===== src/rtl/mem_stage_pkg.sv =====
// Shared definitions for the memory-access stage and its MEM/WB register bank.
package mem_stage_pkg;

    localparam int DATA_W_DEF = 16;

    // Write-back source select carried alongside the instruction
    typedef enum logic [1:0] {
        RS_PC2   = 2'b00,
        RS_MEM   = 2'b01,
        RS_ALU   = 2'b10,
        RS_CONST = 2'b11
    } reg_src_e;

    // Access state: IDLE accepts new work, WAIT holds an outstanding access
    typedef enum logic {
        IDLE = 1'b0,
        WAIT = 1'b1
    } state_e;

endpackage


===== src/rtl/mem_wb_reg.sv =====
// MEM/WB pipeline register bank: valid follows the load strobe every cycle,
// payload fields (including the error flag) only change when a result retires.
module mem_wb_reg
    import mem_stage_pkg::*;
#(
    parameter int DATA_W = DATA_W_DEF
) (
    input  logic              clk,
    input  logic              rst,
    input  logic              load_i,
    input  logic              err_i,
    input  logic [1:0]        reg_src_i,
    input  logic              alu_jmp_i,
    input  logic [DATA_W-1:0] alu_out_i,
    input  logic [DATA_W-1:0] read_data_i,
    input  logic [DATA_W-1:0] pc_plus_two_i,
    input  logic [DATA_W-1:0] const_sel_i,
    input  logic [DATA_W-1:0] imm_jmp_i,
    output logic              valid_o,
    output logic              err_o,
    output logic [1:0]        reg_src_o,
    output logic              alu_jmp_o,
    output logic [DATA_W-1:0] alu_out_o,
    output logic [DATA_W-1:0] read_data_o,
    output logic [DATA_W-1:0] pc_plus_two_o,
    output logic [DATA_W-1:0] const_sel_o,
    output logic [DATA_W-1:0] imm_jmp_o
);

    logic              valid_q;
    logic              err_q;
    logic [1:0]        reg_src_q;
    logic              alu_jmp_q;
    logic [DATA_W-1:0] alu_out_q;
    logic [DATA_W-1:0] read_data_q;
    logic [DATA_W-1:0] pc_plus_two_q;
    logic [DATA_W-1:0] const_sel_q;
    logic [DATA_W-1:0] imm_jmp_q;

    // Clear on reset; otherwise pulse valid per retirement and hold payload between retirements
    always_ff @(posedge clk) begin
        if (!rst) begin
            valid_q       <= 1'b0;
            err_q         <= 1'b0;
            reg_src_q     <= 2'b00;
            alu_jmp_q     <= 1'b0;
            alu_out_q     <= '0;
            read_data_q   <= '0;
            pc_plus_two_q <= '0;
            const_sel_q   <= '0;
            imm_jmp_q     <= '0;
        end else begin
            valid_q <= load_i;
            if (load_i) begin
                err_q         <= err_i;
                reg_src_q     <= reg_src_i;
                alu_jmp_q     <= alu_jmp_i;
                alu_out_q     <= alu_out_i;
                read_data_q   <= read_data_i;
                pc_plus_two_q <= pc_plus_two_i;
                const_sel_q   <= const_sel_i;
                imm_jmp_q     <= imm_jmp_i;
            end
        end
    end

    assign valid_o       = valid_q;
    assign err_o         = err_q;
    assign reg_src_o     = reg_src_q;
    assign alu_jmp_o     = alu_jmp_q;
    assign alu_out_o     = alu_out_q;
    assign read_data_o   = read_data_q;
    assign pc_plus_two_o = pc_plus_two_q;
    assign const_sel_o   = const_sel_q;
    assign imm_jmp_o     = imm_jmp_q;

endmodule


===== src/rtl/mem_stage.sv =====
// Memory-access stage: issues loads/stores over a request/done handshake,
// stalls upstream while an access is outstanding, and retires into MEM/WB.
module mem_stage
    import mem_stage_pkg::*;
#(
    parameter int DATA_W  = DATA_W_DEF,
    parameter int TIMEOUT = 15
) (
    input  logic              clk,
    input  logic              rst,
    input  logic              in_valid,
    input  logic              flush,
    input  logic              MemRead,
    input  logic              MemWrite,
    input  logic [1:0]        RegSrc_in,
    input  logic              ALUJmp_in,
    input  logic [DATA_W-1:0] ALU_output_in,
    input  logic [DATA_W-1:0] store_data,
    input  logic [DATA_W-1:0] pc_plus_two_in,
    input  logic [DATA_W-1:0] ConstSel_in,
    input  logic [DATA_W-1:0] ImmJmp_in,
    output logic              mem_en,
    output logic              mem_wr,
    output logic [DATA_W-1:0] mem_addr,
    output logic [DATA_W-1:0] mem_wdata,
    input  logic [DATA_W-1:0] mem_rdata,
    input  logic              mem_done,
    output logic              stall,
    output logic              wb_valid,
    output logic              wb_err,
    output logic [1:0]        wb_RegSrc,
    output logic              wb_ALUJmp,
    output logic [DATA_W-1:0] wb_ALU_output,
    output logic [DATA_W-1:0] wb_read_data,
    output logic [DATA_W-1:0] wb_pc_plus_two,
    output logic [DATA_W-1:0] wb_ConstSel,
    output logic [DATA_W-1:0] wb_ImmJmp
);

    localparam int CNT_W = $clog2(TIMEOUT + 1);

    state_e            state_q, state_d;
    logic [CNT_W-1:0]  cnt_q, cnt_d;

    logic              memop;
    logic              is_load;
    logic              misaligned;
    logic              accept;
    logic              issue;
    logic              at_limit;
    logic              retire;
    logic              ret_err;
    logic [DATA_W-1:0] ret_rdata;

    // A read+write combination is treated as a store, so it never returns data
    assign memop      = MemRead | MemWrite;
    assign is_load    = MemRead & ~MemWrite;
    assign misaligned = ALU_output_in[0];
    assign accept     = in_valid & ~flush & (state_q == IDLE);
    assign issue      = accept & memop & ~misaligned;
    assign at_limit   = (cnt_q == CNT_W'(TIMEOUT - 1));

    // State and wait counter register; reset abandons any outstanding access
    always_ff @(posedge clk) begin
        if (!rst) begin
            state_q <= IDLE;
            cnt_q   <= '0;
        end else begin
            state_q <= state_d;
            cnt_q   <= cnt_d;
        end
    end

    // Enter WAIT only when the request was not answered in its own cycle; leave on done or timeout
    always_comb begin
        state_d = state_q;
        cnt_d   = cnt_q;
        unique case (state_q)
            IDLE: begin
                if (issue && !mem_done) begin
                    state_d = WAIT;
                    cnt_d   = '0;
                end
            end
            WAIT: begin
                if (mem_done || at_limit) begin
                    state_d = IDLE;
                    cnt_d   = '0;
                end else begin
                    cnt_d = cnt_q + CNT_W'(1);
                end
            end
            default: begin
                state_d = IDLE;
                cnt_d   = '0;
            end
        endcase
    end

    // Request strobe, stall and retirement payload; all quiet while reset is held
    always_comb begin
        mem_en    = 1'b0;
        stall     = 1'b0;
        retire    = 1'b0;
        ret_err   = 1'b0;
        ret_rdata = '0;
        if (rst) begin
            unique case (state_q)
                IDLE: begin
                    mem_en    = issue;
                    stall     = issue & ~mem_done;
                    retire    = accept & (~memop | misaligned | mem_done);
                    ret_err   = accept & memop & misaligned;
                    ret_rdata = (issue && mem_done && is_load) ? mem_rdata : '0;
                end
                WAIT: begin
                    stall     = ~mem_done & ~at_limit;
                    retire    = mem_done | at_limit;
                    ret_err   = ~mem_done;
                    ret_rdata = (mem_done && is_load) ? mem_rdata : '0;
                end
                default: begin
                    stall = 1'b0;
                end
            endcase
        end
    end

    assign mem_wr    = mem_en & MemWrite;
    assign mem_addr  = ALU_output_in;
    assign mem_wdata = store_data;

    mem_wb_reg #(
        .DATA_W (DATA_W)
    ) u_mem_wb_reg (
        .clk           (clk),
        .rst           (rst),
        .load_i        (retire),
        .err_i         (ret_err),
        .reg_src_i     (RegSrc_in),
        .alu_jmp_i     (ALUJmp_in),
        .alu_out_i     (ALU_output_in),
        .read_data_i   (ret_rdata),
        .pc_plus_two_i (pc_plus_two_in),
        .const_sel_i   (ConstSel_in),
        .imm_jmp_i     (ImmJmp_in),
        .valid_o       (wb_valid),
        .err_o         (wb_err),
        .reg_src_o     (wb_RegSrc),
        .alu_jmp_o     (wb_ALUJmp),
        .alu_out_o     (wb_ALU_output),
        .read_data_o   (wb_read_data),
        .pc_plus_two_o (wb_pc_plus_two),
        .const_sel_o   (wb_ConstSel),
        .imm_jmp_o     (wb_ImmJmp)
    );

endmodule


===== config.mk =====
export PLATFORM = asap7
export DESIGN_NAME = mem_stage
export DESIGN_NICKNAME = d
export VERILOG_FILES = /design/src/rtl/mem_stage_pkg.sv /design/src/rtl/mem_wb_reg.sv /design/src/rtl/mem_stage.sv
export SDC_FILE = /design/constraint.sdc
export NUM_CORES = 1
export LEC_CHECK = 0
export BUFFER_PORTS_ARGS = -buffer_cell BUFx4_ASAP7_75t_R
export CAP_MARGIN = 20
export CORE_MARGIN = 1
export CORE_UTILIZATION = 45
export CORNER = BC
export CTS_CLUSTER_DIAMETER = 8
export CTS_CLUSTER_SIZE = 30
export DETAILED_ROUTE_END_ITERATION = 8
export PLACE_DENSITY_LB_ADDON = 0.2
export SYNTH_ARGS = -nofsm -noshare
export SYNTH_HDL_FRONTEND = slang
export SYNTH_SLANG_ARGS = --single-unit

===== constraint.sdc =====
# times in ps, capacitances in fF
create_clock -name clk -period 230 [get_ports clk]
set_input_delay 11.5 -clock clk [delete_from_list [all_inputs] [get_ports clk]]
set_output_delay 11.5 -clock clk [all_outputs]
set_load 3 [all_outputs]

== Word level (Yosys, flattened, before mapping) ==
Index checks and enable logic that the tools add are counted.

* Output and inout port bits: 120
* Flip-flop bits (word level): 90
* Memory bits (writable): 0
* Bits in latches: 0
* Input bits: 106
* ROM bits: 0
* Memories kept: 0
* Word-level logic and storage cells: 57

* Magnitude comparators: 0
* Reductions and logical operators: 6
* Bitwise logic cells: 21
* Shifts and indexed selects: 0
* Equal/unequal tests: 2
* Div/mod/pow operators: 0
* Multiply operators: 0
* Multiplexer cells: 16
* $add $sub $neg: 1

{| class="wikitable"
|+ Operators with widths
! cell !! count
|-
| $mux 16 || 2
|-
| $pmux 16 s2 || 1
|-
| $and 1x1->1 || 10
|-
| $mux 4 || 2
|-
| $pmux 1 s2 || 4
|-
| $pmux 4 s2 || 1
|-
| $not 1->1 || 7
|-
| $mux 1 || 6
|-
| $add 4x1->4 const B || 1
|-
| $eq 4x4->1 const B || 1
|-
| $logic_and 1x1->1 || 4
|-
| $or 1x1->1 || 4
|-
| $ne 2x1->1 const B || 1
|-
| $logic_not 1->1 || 1
|-
| $logic_or 1x1->1 || 1
|}

== Longest topological paths before layout ==
Gate-level depths: netlist of run 1.

* Depth in word-level cells: 9
* Depth in mapped cells: 6
* Gate-level depth less buffers: 4

== Hierarchy ==
A second synthesis of run 1 with hierarchy kept.

* Cells, all modules: 549
* Area total of the unflattened synthesis: 65.814 um2

{| class="wikitable"
|+ By module, submodules not included
! module !! area an instance (um2) !! cells each !! seq. area each (um2) !! times used
|-
| mem_wb_reg || 55.594 || 451 || 24.786 || 1
|-
| mem_stage || 10.221 || 98 || 1.458 || 1
|}

== Worst setup path before layout of run 1 ==
No wires, ideal clock.

* Path type: reg2reg
* Start point: reg cnt_q[1]
* End point: reg u_mem_wb_reg.alu_out_q[2] (netlist: u_mem_wb_reg.alu_out_o[2])
* Buffers on the path: 2
* Arrival time: 159.6 ps
* Cell stages (with the launch flop): 7
* Setup slack: 60.4 ps
* Library setup time: 10.1 ps
* Path through: DFFHQNx1 NOR2x2 AO31x2 BUFx6f BUFx6f AO221x2 OA211x2

* Word-level cells in the longest chain between the ends: 4

{| class="wikitable"
|+ Ends and longest elaborated chain
! item !! line !! RTL
|-
| start, declared || mem_stage.sv:43 || <nowiki>logic [CNT_W-1:0] cnt_q, cnt_d;</nowiki>
|-
| start signal, assigned || mem_stage.sv:70 || <nowiki>cnt_q <= cnt_d;</nowiki>
|-
| $eq 4x4->1 || mem_stage.sv:61 || <nowiki>assign at_limit = (cnt_q == CNT_W'(TIMEOUT - 1));</nowiki>
|-
| $or 1x1->1 || mem_stage.sv:118 || <nowiki>retire = mem_done | at_limit;</nowiki>
|-
| $pmux 1 s2 || mem_stage.sv:108 || <nowiki>unique case (state_q)</nowiki>
|-
| $mux 1 || mem_stage.sv:107 || <nowiki>if (rst) begin</nowiki>
|-
| end signal, assigned || mem_wb_reg.sv:58 || <nowiki>alu_out_q <= alu_out_i;</nowiki>
|-
| end, declared || mem_wb_reg.sv:34 || <nowiki>logic [DATA_W-1:0] alu_out_q;</nowiki>
|}

No other way between the ends.
A chain may end at the register's enable or synchronous reset.

== Worst setup path in the final report of run 1 ==
* Start point: reg cnt_q[1]
* End point: out stall

* Word-level cells in the longest chain between the ends: 5

{| class="wikitable"
|+ Ends and longest elaborated chain
! item !! line !! RTL
|-
| $eq 4x4->1 || mem_stage.sv:61 ||
|-
| $not 1->1 || mem_stage.sv:117 || <nowiki>stall = ~mem_done & ~at_limit;</nowiki>
|-
| $and 1x1->1 || mem_stage.sv:117 ||
|-
| $pmux 1 s2 || mem_stage.sv:108 ||
|-
| $mux 1 || mem_stage.sv:107 ||
|-
| end, declared || mem_stage.sv:28 || <nowiki>output logic stall,</nowiki>
|}

No other way between the ends.

==> summary.txt, run 1 <==
Synthesis
  • Top-area cell type share of the netlist area: 42.5%
  • Syn. warnings: 1
  • Most frequent cell after synthesis: INVx1
  • Mapped Area: 61.7 µm²
  • Syn_nets: 558
  • Synth top area cells: DFFHQNx1 43%, OA211x2 13%, AO221x1 12%, BUFx2 7.4%, INVx1 6.6%
  • Syn_area_per_cell: 0.136 µm²
  • Cells after Synth: 452
  • Register area share after synthesis: 42.5%
  • Yosys reg bits: 90
  • Most common library cells after synthesis: 93 x INVx1, 90 x DFFHQNx1, 67 x OA211x2
  • Dominant cell type by area after synthesis: DFFHQNx1
  • Ys async rst share: 0%
  • Primary FF master, synth: DFFHQNx1
  • Synth cell types: 30

STA
  • Final hold vios: 0
  • Final Skew: 2.80 ps
  • Fmax: 4650 MHz
  • RSZ-0062 raised after global routing: false
  • Worst-Margin Slew: 98.7 ps
  • Final Slew Violations: 0
  • Slew headroom: 69.1%
  • Tcrit/Tclk final: 93.6%
  • Setup TNS: 0 ps
  • Min cycle time layout: 215 ps
  • Endpoints failing setup: 0

Critical path
  • Crit path capture: stall
  • R2r startpoint: state_q
  • Crit path arrival time: 204 ps
  • Crit start category: flop
  • Reg2reg end: u_mem_wb_reg.imm_jmp_o[7]
  • Register-to-Register Setup Slack: 25 ps
  • CP startpoint: cnt_q[1]
  • Critical path peak fanout: 4
  • Setup Crit Path Kind: flop to output pin
  • Endpoint class of the critical path: output pin
  • R2R depth: 4
  • Critical path required time: 219 ps

Global route
  • Global route overflow: 0
  • GRT Total Usage: 10.2%
  • Largest net degree at the start of global routing: 62
  • First-pass GRT wire length: 2530 µm
  • Vias in the first global route: 5,393

Pwr
  • Tot Pwr: 1.41 mW
  • PwrDens: 15,400 nW/µm²
  • Leakage Power: 55.7 nW
  • Max VDD drop: 6310 µV

Worst hold path
  • Hold Path Class: primary input to flop

Clock network
  • Clock Latency Late Sink: 48 ps
  • CTS clk-pin slew, worst paths: 20 ps
  • TritonCTS clock tree: done
  • Post-cts repair resize count: 0
  • Bufs on Longest Clock Path: 2
  • Total CTS buffers: 9
  • H-Tree Depth: 3
  • Clock Sinks: 90
  • CTS Hold Bufs: 136
  • Setup bufs post-CTS: 0
  • Clk root buf: BUFx4

Floorplanning
  • Die height: 13.7 µm
  • DIE AREA: 188 µm²
  • Initial core utilization: 45.6%
  • Die X: 13.7 µm
  • Core area: 135 µm²
  • Num rows: 43
  • Ports: 226

Cells and area
  • Share of layout cells above drive strength 1: 64.4%
  • Net count, final: 860
  • FF+latch area: 26.2 µm²
  • Ant. Diodes: 0
  • Multi-input gate area: 24.3 µm²
  • Layout Area Growth over Synthesis: 49.0%
  • Fillers: 612

Placed design
  • Final GP Congestion: 0.571
  • DP Wirelength: 1060 µm
  • Port bufs: 193

Outcome
  • Status: finished clean

Job
  • Max-cap violations: 0

Route
  • Routed vias: 5,830
  • Vias per Instance: 6.90
  • Remaining antenna violation count: 0
  • WL final: 1630 µm
  • Drt first pass iters: 4
  • DR iter-0 viols: 244
  • Wire per inst: 1.93 µm
  • DRC errors left: 0
-- cells in the final DEF, fill, tap and decap left out, types with 2 or more instances in the layout --
master,instances
AO221x1,50
BUFx2,171
AND3x1,3
INVx2,2
AND2x2,3
INVx1,93
AO221x2,18
NOR2x1,2
BUFx3,10
AO21x1,7
AND4x2,2
OA21x2,2
AO32x1,18
BUFx12,2
NAND2x1,2
BUFx4,202
OA211x2,67
AND4x1,2
DFFHQNx1,90
-- per-layer routing --
layer / up-vias / GRT usage [%] / routed length, µm
M1: 2213 / - / -
M2: 2963 / 21.8 / 564
M3: 498 / 18.7 / 760
M4: 152 / 4.68 / 202
M5: 4 / 5.08 / 104
M6: 0 / 0.0667 / 0
M7: - / 0 / 0
-- cell families after synthesis --
group | Yosys count | share of synthesized area, %
and+or+nand+nor | 20 | 4.11
AOI/OAI and AO/OA | 167 | 35.3
DFF | 90 | 42.5
buffers and inverters | 175 | 18.0
-- through the flow --
stage	instances	util, %	setup WS (ps)	instance area [µm²]	hold slack (ps)
after floorplan	452	-	60.4	61.7	14.1
after global placement	662	57.6	30.2	78.0	23.1
after detailed placement	662	57.6	28.2	78.0	23.1
after CTS	814	66.2	13.4	89.7	-13.7
after global routing	845	67.9	6.94	91.9	0.141
final	845	67.9	14.8	91.9	2.76
-- report_power, final --
part | internal [mW] | switching [mW] | leakage (nW)
Combinational | 0.237 | 0.160 | 39.6
Sequential | 0.633 | 0.00980 | 14.7
Clock | 0.176 | 0.198 | 1.36
-- worst max-delay path, stage by stage, from the launching register on --
cell	delay (ps)
DFFHQNx1	50
OR2x4	30
OA31x2	21
AO21x1	19
AND2x2	15
BUFx4	20
-- worst min-delay path by stage --
stage | start | to | slack [ps] | depth (start not counted)
global route | mem_rdata[0] | u_mem_wb_reg.read_data_o[0] | 0.1 | 4
floorplan | mem_rdata[10] | u_mem_wb_reg.read_data_o[10] | 14 | 1
global placement | store_data[12] | mem_wdata[12] | 23 | 0
finish | mem_rdata[7] | u_mem_wb_reg.read_data_o[7] | 3 | 4
detailed placement | store_data[12] | mem_wdata[12] | 23 | 0
CTS | ImmJmp_in[9] | u_mem_wb_reg.imm_jmp_o[9] | -14 | 2
-- cell type report --
cell class	instances	area share, %
Clock buffer	15	1.82
Sequential cell	90	28.6
Timing Repair Buffer	371	35.8
Inverter	95	4.55
Tap cell	86	2.73
Multi-Input combinational cell	187	26.5
Clock inverter	1	0.0793
-- registers in the layout, indices dropped and copies added, names as in the netlist --
name,count
u_mem_wb_reg.reg_src_o,2
cnt_q,4
u_mem_wb_reg.pc_plus_two_o,16
u_mem_wb_reg.alu_out_o,16
u_mem_wb_reg.const_sel_o,16
u_mem_wb_reg.alu_jmp_o,1
u_mem_wb_reg.valid_o,1
u_mem_wb_reg.imm_jmp_o,16
u_mem_wb_reg.err_o,1
u_mem_wb_reg.read_data_o,16
state_q,1
(Power assumes the default switching activity.)
==> run 2: changes to the inputs <==
clock period = 260 ps   (was 230 ps; I/O delays follow)
==> summary.txt, run 2 (synthesis gave the netlist of run 1 again) <==
Outcome
  • Status: finished clean (unchanged)

Global route
  • M3 track demand over resource: 18.4% (was 18.7%)
  • GR Layer Usage M4: 4.83% (was 4.68%)
  • Global route overflow: 0 (unchanged)
  • GR Layer Usage M2: 21.2% (was 21.8%)
  • GRT busiest layer: M2 (unchanged)
  • First-pass GRT wire length: 2500 µm (was 2530 µm)
  • Vias in the first global route: 5,319 (was 5,393)
  • Largest net degree at the start of global routing: 72 (was 62)
  • GRT Total Usage: 10.0% (was 10.2%)

STA
  • Min cycle time layout: 218 ps
  • Fmax: 4580 MHz
  • Slew headroom: 56.1% (was 69.1%)
  • Endpoints failing setup: 0 (unchanged)
  • Final Slew Violations: 0 (unchanged)
  • Tcrit/Tclk final: 83.9%
  • Setup TNS: 0 ps (unchanged)
  • Final hold vios: 0 (unchanged)
  • Final Skew: 2.72 ps (was 2.80 ps)
  • Worst-Margin Slew: 140 ps (was 98.7 ps)
  • Worst setup margin: 41.9 ps (was 14.8 ps)
  • RSZ-0062 raised after global routing: false (unchanged)

Floorplanning
  • Initial core utilization: 45.6% (unchanged)
  • Die height: 13.7 µm (unchanged)
  • Num rows: 43 (unchanged)
  • DIE AREA: 188 µm² (unchanged)
  • Core area: 135 µm² (unchanged)
  • Die X: 13.7 µm (unchanged)
  • Ports: 226 (unchanged)

Route
  • Drt first pass iters: 6 (was 4)
  • Vias per Instance: 6.88 (was 6.90)
  • Wire per inst: 1.93 µm (about the same)
  • WL final: 1620 µm (was 1630 µm)
  • DR iter-0 viols: 303 (was 244)
  • Routed vias: 5,769 (was 5,830)
  • DRC errors left: 0 (unchanged)
  • Remaining antenna violation count: 0 (unchanged)

Cells and area
  • FF+latch area: 26.2 µm² (unchanged)
  • Ant. Diodes: 0 (unchanged)
  • Most frequent cells in the layout: 202 x BUFx4, 166 x BUFx2, 93 x INVx1 (was 202 x BUFx4, 171 x BUFx2, 93 x INVx1)
  • Share of layout cells above drive strength 1: 64.1% (was 64.4%)
  • Fillers: 623 (was 612)
  • Fin area: 91.3 µm² (was 91.9 µm²)
  • Multi-input gate area: 24.3 µm² (unchanged)
  • Net count, final: 855 (was 860)
  • Layout Area Growth over Synthesis: 48.0% (was 49.0%)
  • Commonest non-fill, non-tap cell in the layout: BUFx4 (unchanged)

Job
  • Max-cap violations: 0 (unchanged)

Clock network
  • Setup bufs post-CTS: 0 (unchanged)
  • Clock Sinks: 90 (unchanged)
  • CTS Hold Bufs: 135 (was 136)
  • Post-cts repair resize count: 0 (unchanged)
  • TritonCTS clock tree: done (unchanged)
  • H-Tree Depth: 3 (unchanged)
  • Total CTS buffers: 9 (unchanged)
  • Clk root buf: BUFx4 (unchanged)
  • Clock Latency Late Sink: 47 ps (was 48 ps)
  • CTS clk-pin slew, worst paths: 19 ps (was 20 ps)
  • Bufs on Longest Clock Path: 2 (unchanged)

Worst hold path
  • Worst Min Path Start: ALU_output_in[0] (was mem_rdata[7])
  • Hold Path Class: primary input to flop (unchanged)
  • WHS Path Cells: 3 (was 4)
  • Worst Hold End: u_mem_wb_reg.alu_out_o[0] (was u_mem_wb_reg.read_data_o[7])

Critical path
  • CP startpoint: cnt_q[1] (unchanged)
  • Setup Crit Path Kind: flop to output pin (unchanged)
  • Crit start category: flop (unchanged)
  • Critical path required time: 247 ps (was 219 ps)
  • Endpoint class of the critical path: output pin (unchanged)
  • R2r startpoint: cnt_q[1] (was state_q)
  • R2R depth: 5 (was 4)
  • Critical path peak fanout: 4 (unchanged)
  • Reg2reg end: u_mem_wb_reg.pc_plus_two_o[4] (was u_mem_wb_reg.imm_jmp_o[7])
  • Crit path arrival time: 205 ps (was 204 ps)
  • Register-to-Register Setup Slack: 45 ps (was 25 ps)

Placed design
  • Pre-CTS setup slack: 59.3 ps (was 28.2 ps)
  • Port bufs: 193 (unchanged)
  • DP Wirelength: 1000 µm (was 1060 µm)
  • Dpl cell area: 77.8 µm² (was 78.0 µm²)
  • Final GP Congestion: 0.579 (was 0.571)

Pwr
  • PwrDens: 13,300 nW/µm² (was 15,400 nW/µm²)
  • Leakage Power: 55.2 nW (was 55.7 nW)
  • Max VDD drop: 5030 µV (was 6310 µV)
==> run 2: cell count changes in the layout (fill, tap and decap cells not counted), sizes merged <==
cell,change
INV,+1
BUF,-8
==> run 2: metal layers <==
layer / vias to the layer above / wire length [µm]
M1: 2201 / -
M2: 2800 / 494
M3: 611 / 743
M4: 153 / 273
M5: 4 / 106
M6: 0 / 0
M7: - / 0
==> run 2: metrics by stage <==
| step | utilization (%) | hold slack, ps | std cells | power [mW] |
|---|---|---|---|---|
| after floorplan | - | 15.6 | 452 | 0.785 |
| after CTS | 65.8 | -11.9 | 808 | 1.21 |
| final | 67.4 | 3.24 | 838 | 1.22 |
| after global placement | 57.4 | 26.1 | 659 | 0.881 |
| after detailed placement | 57.4 | 26.1 | 659 | 0.882 |
| after global routing | 67.4 | 0.894 | 838 | 1.25 |
==> run 2: critical path, cell delays in order, from the launching register on <==
cell	delay, ps
DFFHQNx1	50
OR2x4	30
OA31x2	21
AO21x1	20
AND2x2	15
BUFx4	20
==> run 2: how the worst max path moves through the flow <==
| stage | depth (start not counted) | to | slack, ps |
|---|---|---|---|
| finish | 5 | stall | 42 |
| global route | 5 | stall | 33 |
| CTS | 5 | stall | 41 |
| detailed placement | 4 | u_mem_wb_reg.imm_jmp_o[14] | 59 |
| global placement | 4 | u_mem_wb_reg.imm_jmp_o[11] | 61 |
| floorplan | 6 | u_mem_wb_reg.alu_out_o[2] | 90 |
==> run 2: power breakdown <==
part / internal, mW / switching (mW) / total, mW / leakage, nW
registers: 0.560 / 0.00878 / 0.569 / 14.7
clock network: 0.127 / 0.172 / 0.299 / 1.14
logic: 0.209 / 0.140 / 0.349 / 39.4
total: 0.896 / 0.320 / 1.22 / 55.2
==> run 2: final cells by class <==
cell class,count,area share (%)
repair buffers,366,35.6
flip-flops and latches,90,28.7
multi-input cells,187,26.7
inverters,95,4.58
well taps,86,2.75
clock buffers,12,1.47
clock inverters,2,0.160
==> run 3: changes to the inputs <==
CORE_UTILIZATION = 44   (was 45)
clock period = 200 ps   (was 260 ps; I/O delays follow)
==> summary.txt, run 3 (synthesis gave the netlist of run 1 again) <==
Floorplanning
  • Die height: 13.8 µm (was 13.7 µm)
  • Die X: 13.8 µm (was 13.7 µm)
  • DIE AREA: 192 µm² (was 188 µm²)
  • Num rows: 43 (unchanged)
  • Initial core utilization: 45.1% (was 45.6%)
  • Core area: 137 µm² (was 135 µm²)
  • Ports: 226 (unchanged)

Critical path
  • R2r startpoint: state_q (was cnt_q[1])
  • Setup Crit Path Kind: flop to flop (was flop to output pin)
  • CP startpoint: state_q (was cnt_q[1])
  • Crit start category: flop (unchanged)
  • Crit path arrival time: 246 ps (was 205 ps)
  • Endpoint class of the critical path: flop (was output pin)
  • Cell Chain, Critical Path: BUFx3 -> BUFx3 -> AND3x4 -> AOI22x1 -> BUFx4f -> AO32x1 -> BUFx2 (was OR2x4 -> OA31x2 -> AO21x1 -> AND2x2 -> BUFx4)
  • Crit-path slowest cell: DFFHQNx1 (unchanged)
  • Crit path largest cell delay: 43 ps (was 50 ps)
  • Critical path required time: 250 ps (was 247 ps)
  • Register-to-Register Setup Slack: 3 ps (was 45 ps)
  • R2R depth: 7 (was 5)
  • Reg2reg end: u_mem_wb_reg.read_data_o[8] (was u_mem_wb_reg.pc_plus_two_o[4])
  • Most used cell, CP: BUFx3
  • Critical path peak fanout: 35 (was 4)

STA
  • RSZ-0062 raised after global routing: false (unchanged)
  • Final Slew Violations: 0 (unchanged)
  • Final hold vios: 0 (unchanged)
  • Fmax: 5080 MHz
  • Final Skew: 2.51 ps (was 2.72 ps)
  • Endpoints failing setup: 0 (unchanged)
  • Tcrit/Tclk final: 98.3%
  • Min cycle time layout: 197 ps
  • Slew headroom: 74.2% (was 56.1%)
  • Worst-Margin Slew: 82.7 ps (was 140 ps)
  • Setup TNS: 0 ps (unchanged)

Pwr
  • Leakage Power: 59.5 nW (was 55.2 nW)
  • PwrDens: 18,700 nW/µm² (was 13,300 nW/µm²)
  • Max VDD drop: 7110 µV (was 5030 µV)

Clock network
  • H-Tree Depth: 3 (unchanged)
  • Clk root buf: BUFx4 (unchanged)
  • TritonCTS clock tree: done (unchanged)
  • Clock Sinks: 90 (unchanged)
  • CTS clk-pin slew, worst paths: 20 ps (was 19 ps)
  • Total CTS buffers: 9 (unchanged)
  • Clock Latency Late Sink: 48 ps (was 47 ps)
  • Bufs on Longest Clock Path: 2 (unchanged)

Global route
  • First-pass GRT wire length: 2710 µm (was 2500 µm)
  • M3 track demand over resource: 19.8% (was 18.4%)
  • GRT Total Usage: 10.8% (was 10.0%)
  • Largest net degree at the start of global routing: 51 (was 72)
  • Vias in the first global route: 5,476 (was 5,319)
  • GR Layer Usage M2: 23.2% (was 21.2%)
  • GRT busiest layer: M2 (unchanged)
  • GR Layer Usage M4: 5.69% (was 4.83%)
  • Global route overflow: 0 (unchanged)

Worst hold path
  • Worst Hold End: state_q (was u_mem_wb_reg.alu_out_o[0])
  • Hold Path Class: primary input to flop (unchanged)
  • Worst Min Path Start: mem_done (was ALU_output_in[0])
  • WHS Path Cells: 4 (was 3)

Route
  • M3 WL: 828 µm (was 743 µm)
  • Vias per Instance: 6.86 (was 6.88)
  • Wire per inst: 2.02 µm (was 1.93 µm)
  • Drt first pass iters: 5 (was 6)
  • DRC errors left: 0 (unchanged)
  • M4 WL: 269 µm (was 273 µm)
  • WL final: 1760 µm (was 1620 µm)
  • Routed vias: 5,971 (was 5,769)
  • M2 wire length: 561 µm (was 494 µm)
  • DR iter-0 viols: 261 (was 303)
  • Remaining antenna violation count: 0 (unchanged)

Placed design
  • DP Wirelength: 1080 µm (was 1000 µm)
  • Final GP Congestion: 0.549 (was 0.579)
  • Port bufs: 193 (unchanged)
  • Dpl cell area: 78.3 µm² (was 77.8 µm²)

Cells and area
  • Layout Area Growth over Synthesis: 54.3% (was 48.0%)
  • Net count, final: 886 (was 855)
  • Commonest non-fill, non-tap cell in the layout: BUFx4 (unchanged)
  • Fin area: 95.2 µm² (was 91.3 µm²)
  • Most frequent cells in the layout: 200 x BUFx4, 182 x BUFx2, 92 x INVx1 (was 202 x BUFx4, 166 x BUFx2, 93 x INVx1)
  • Ant. Diodes: 0 (unchanged)
  • Share of layout cells above drive strength 1: 65.9% (was 64.1%)
  • Layout Utilization: 69.7% (was 67.4%)

Job
  • Max-cap violations: 0 (unchanged)

Outcome
  • Status: finished clean (unchanged)
-- run 3: timing repair --
| action | CTS | global route |
|---|---|---|
| resized for setup | 3 | 3 |
| pin swaps | 0 | 5 |
| hold buffers | 139 | 43 |
| setup buffers | 6 | 3 |
| endpoints found under the setup margin | 1 | 16 |
| hold endpoints to repair | 83 | 22 |
| gates cloned | 0 | 1 |
-- run 3: how the worst max path moves through the flow --
stage                             endpoint  slack, ps  cells past startpoint
4_1_cts                              stall        0.2                      5
5_1_grt                             mem_wr          1                      5
3_5_place_dp            u_mem_wb_reg.err_o         19                      5
3_3_place_gp            u_mem_wb_reg.err_o         21                      5
2_1_floorplan    u_mem_wb_reg.alu_out_o[2]         30                      6
6_report       u_mem_wb_reg.read_data_o[8]          3                      7
-- run 3: report_power, final --
part | leakage (nW) | internal [mW] | switching, mW
logic | 42.5 | 0.277 | 0.186
registers | 14.7 | 0.727 | 0.0111
clock network | 2.30 | 0.327 | 0.248
-- run 3: per-layer routing --
metal  part of all wire, %  up-vias
M2                      32     2963
M5                     5.7        8
M3                      47      595
M6                   0.057        0
M7                       0        -
M4                      15      138
M1                       -     2267
-- run 3: through the flow --
step	setup slack (ps)	std cells	hold WS [ps]	power (mW)
2_1_floorplan	30.4	452	12.6	1.02
5_1_grt	1.02	871	3.01	1.82
3_5_place_dp	19.3	663	20.1	1.15
3_3_place_gp	20.9	663	20.1	1.15
4_1_cts	0.235	824	-16.1	1.76
6_report	3.30	871	5.62	1.78
-- run 3: layout make-up --
type                       count  area, µm²
timing repair buffer         396       35.2
clock buffer                  14       2.38
inverter                      95       4.20
multi-input combinational    188       24.5
fill                         609       41.5
sequential                    90       26.3
tap                           86       2.51
clock inverter                 2      0.204
-- run 3: critical path, delay by kind of cell (launching register included) --
kind                   cells  cell delay, ps
buffers and inverters      4              68
AO/OA/AOI/OAI              2              49
flip-flops                 1              43
AND/OR/NAND/NOR            1              20
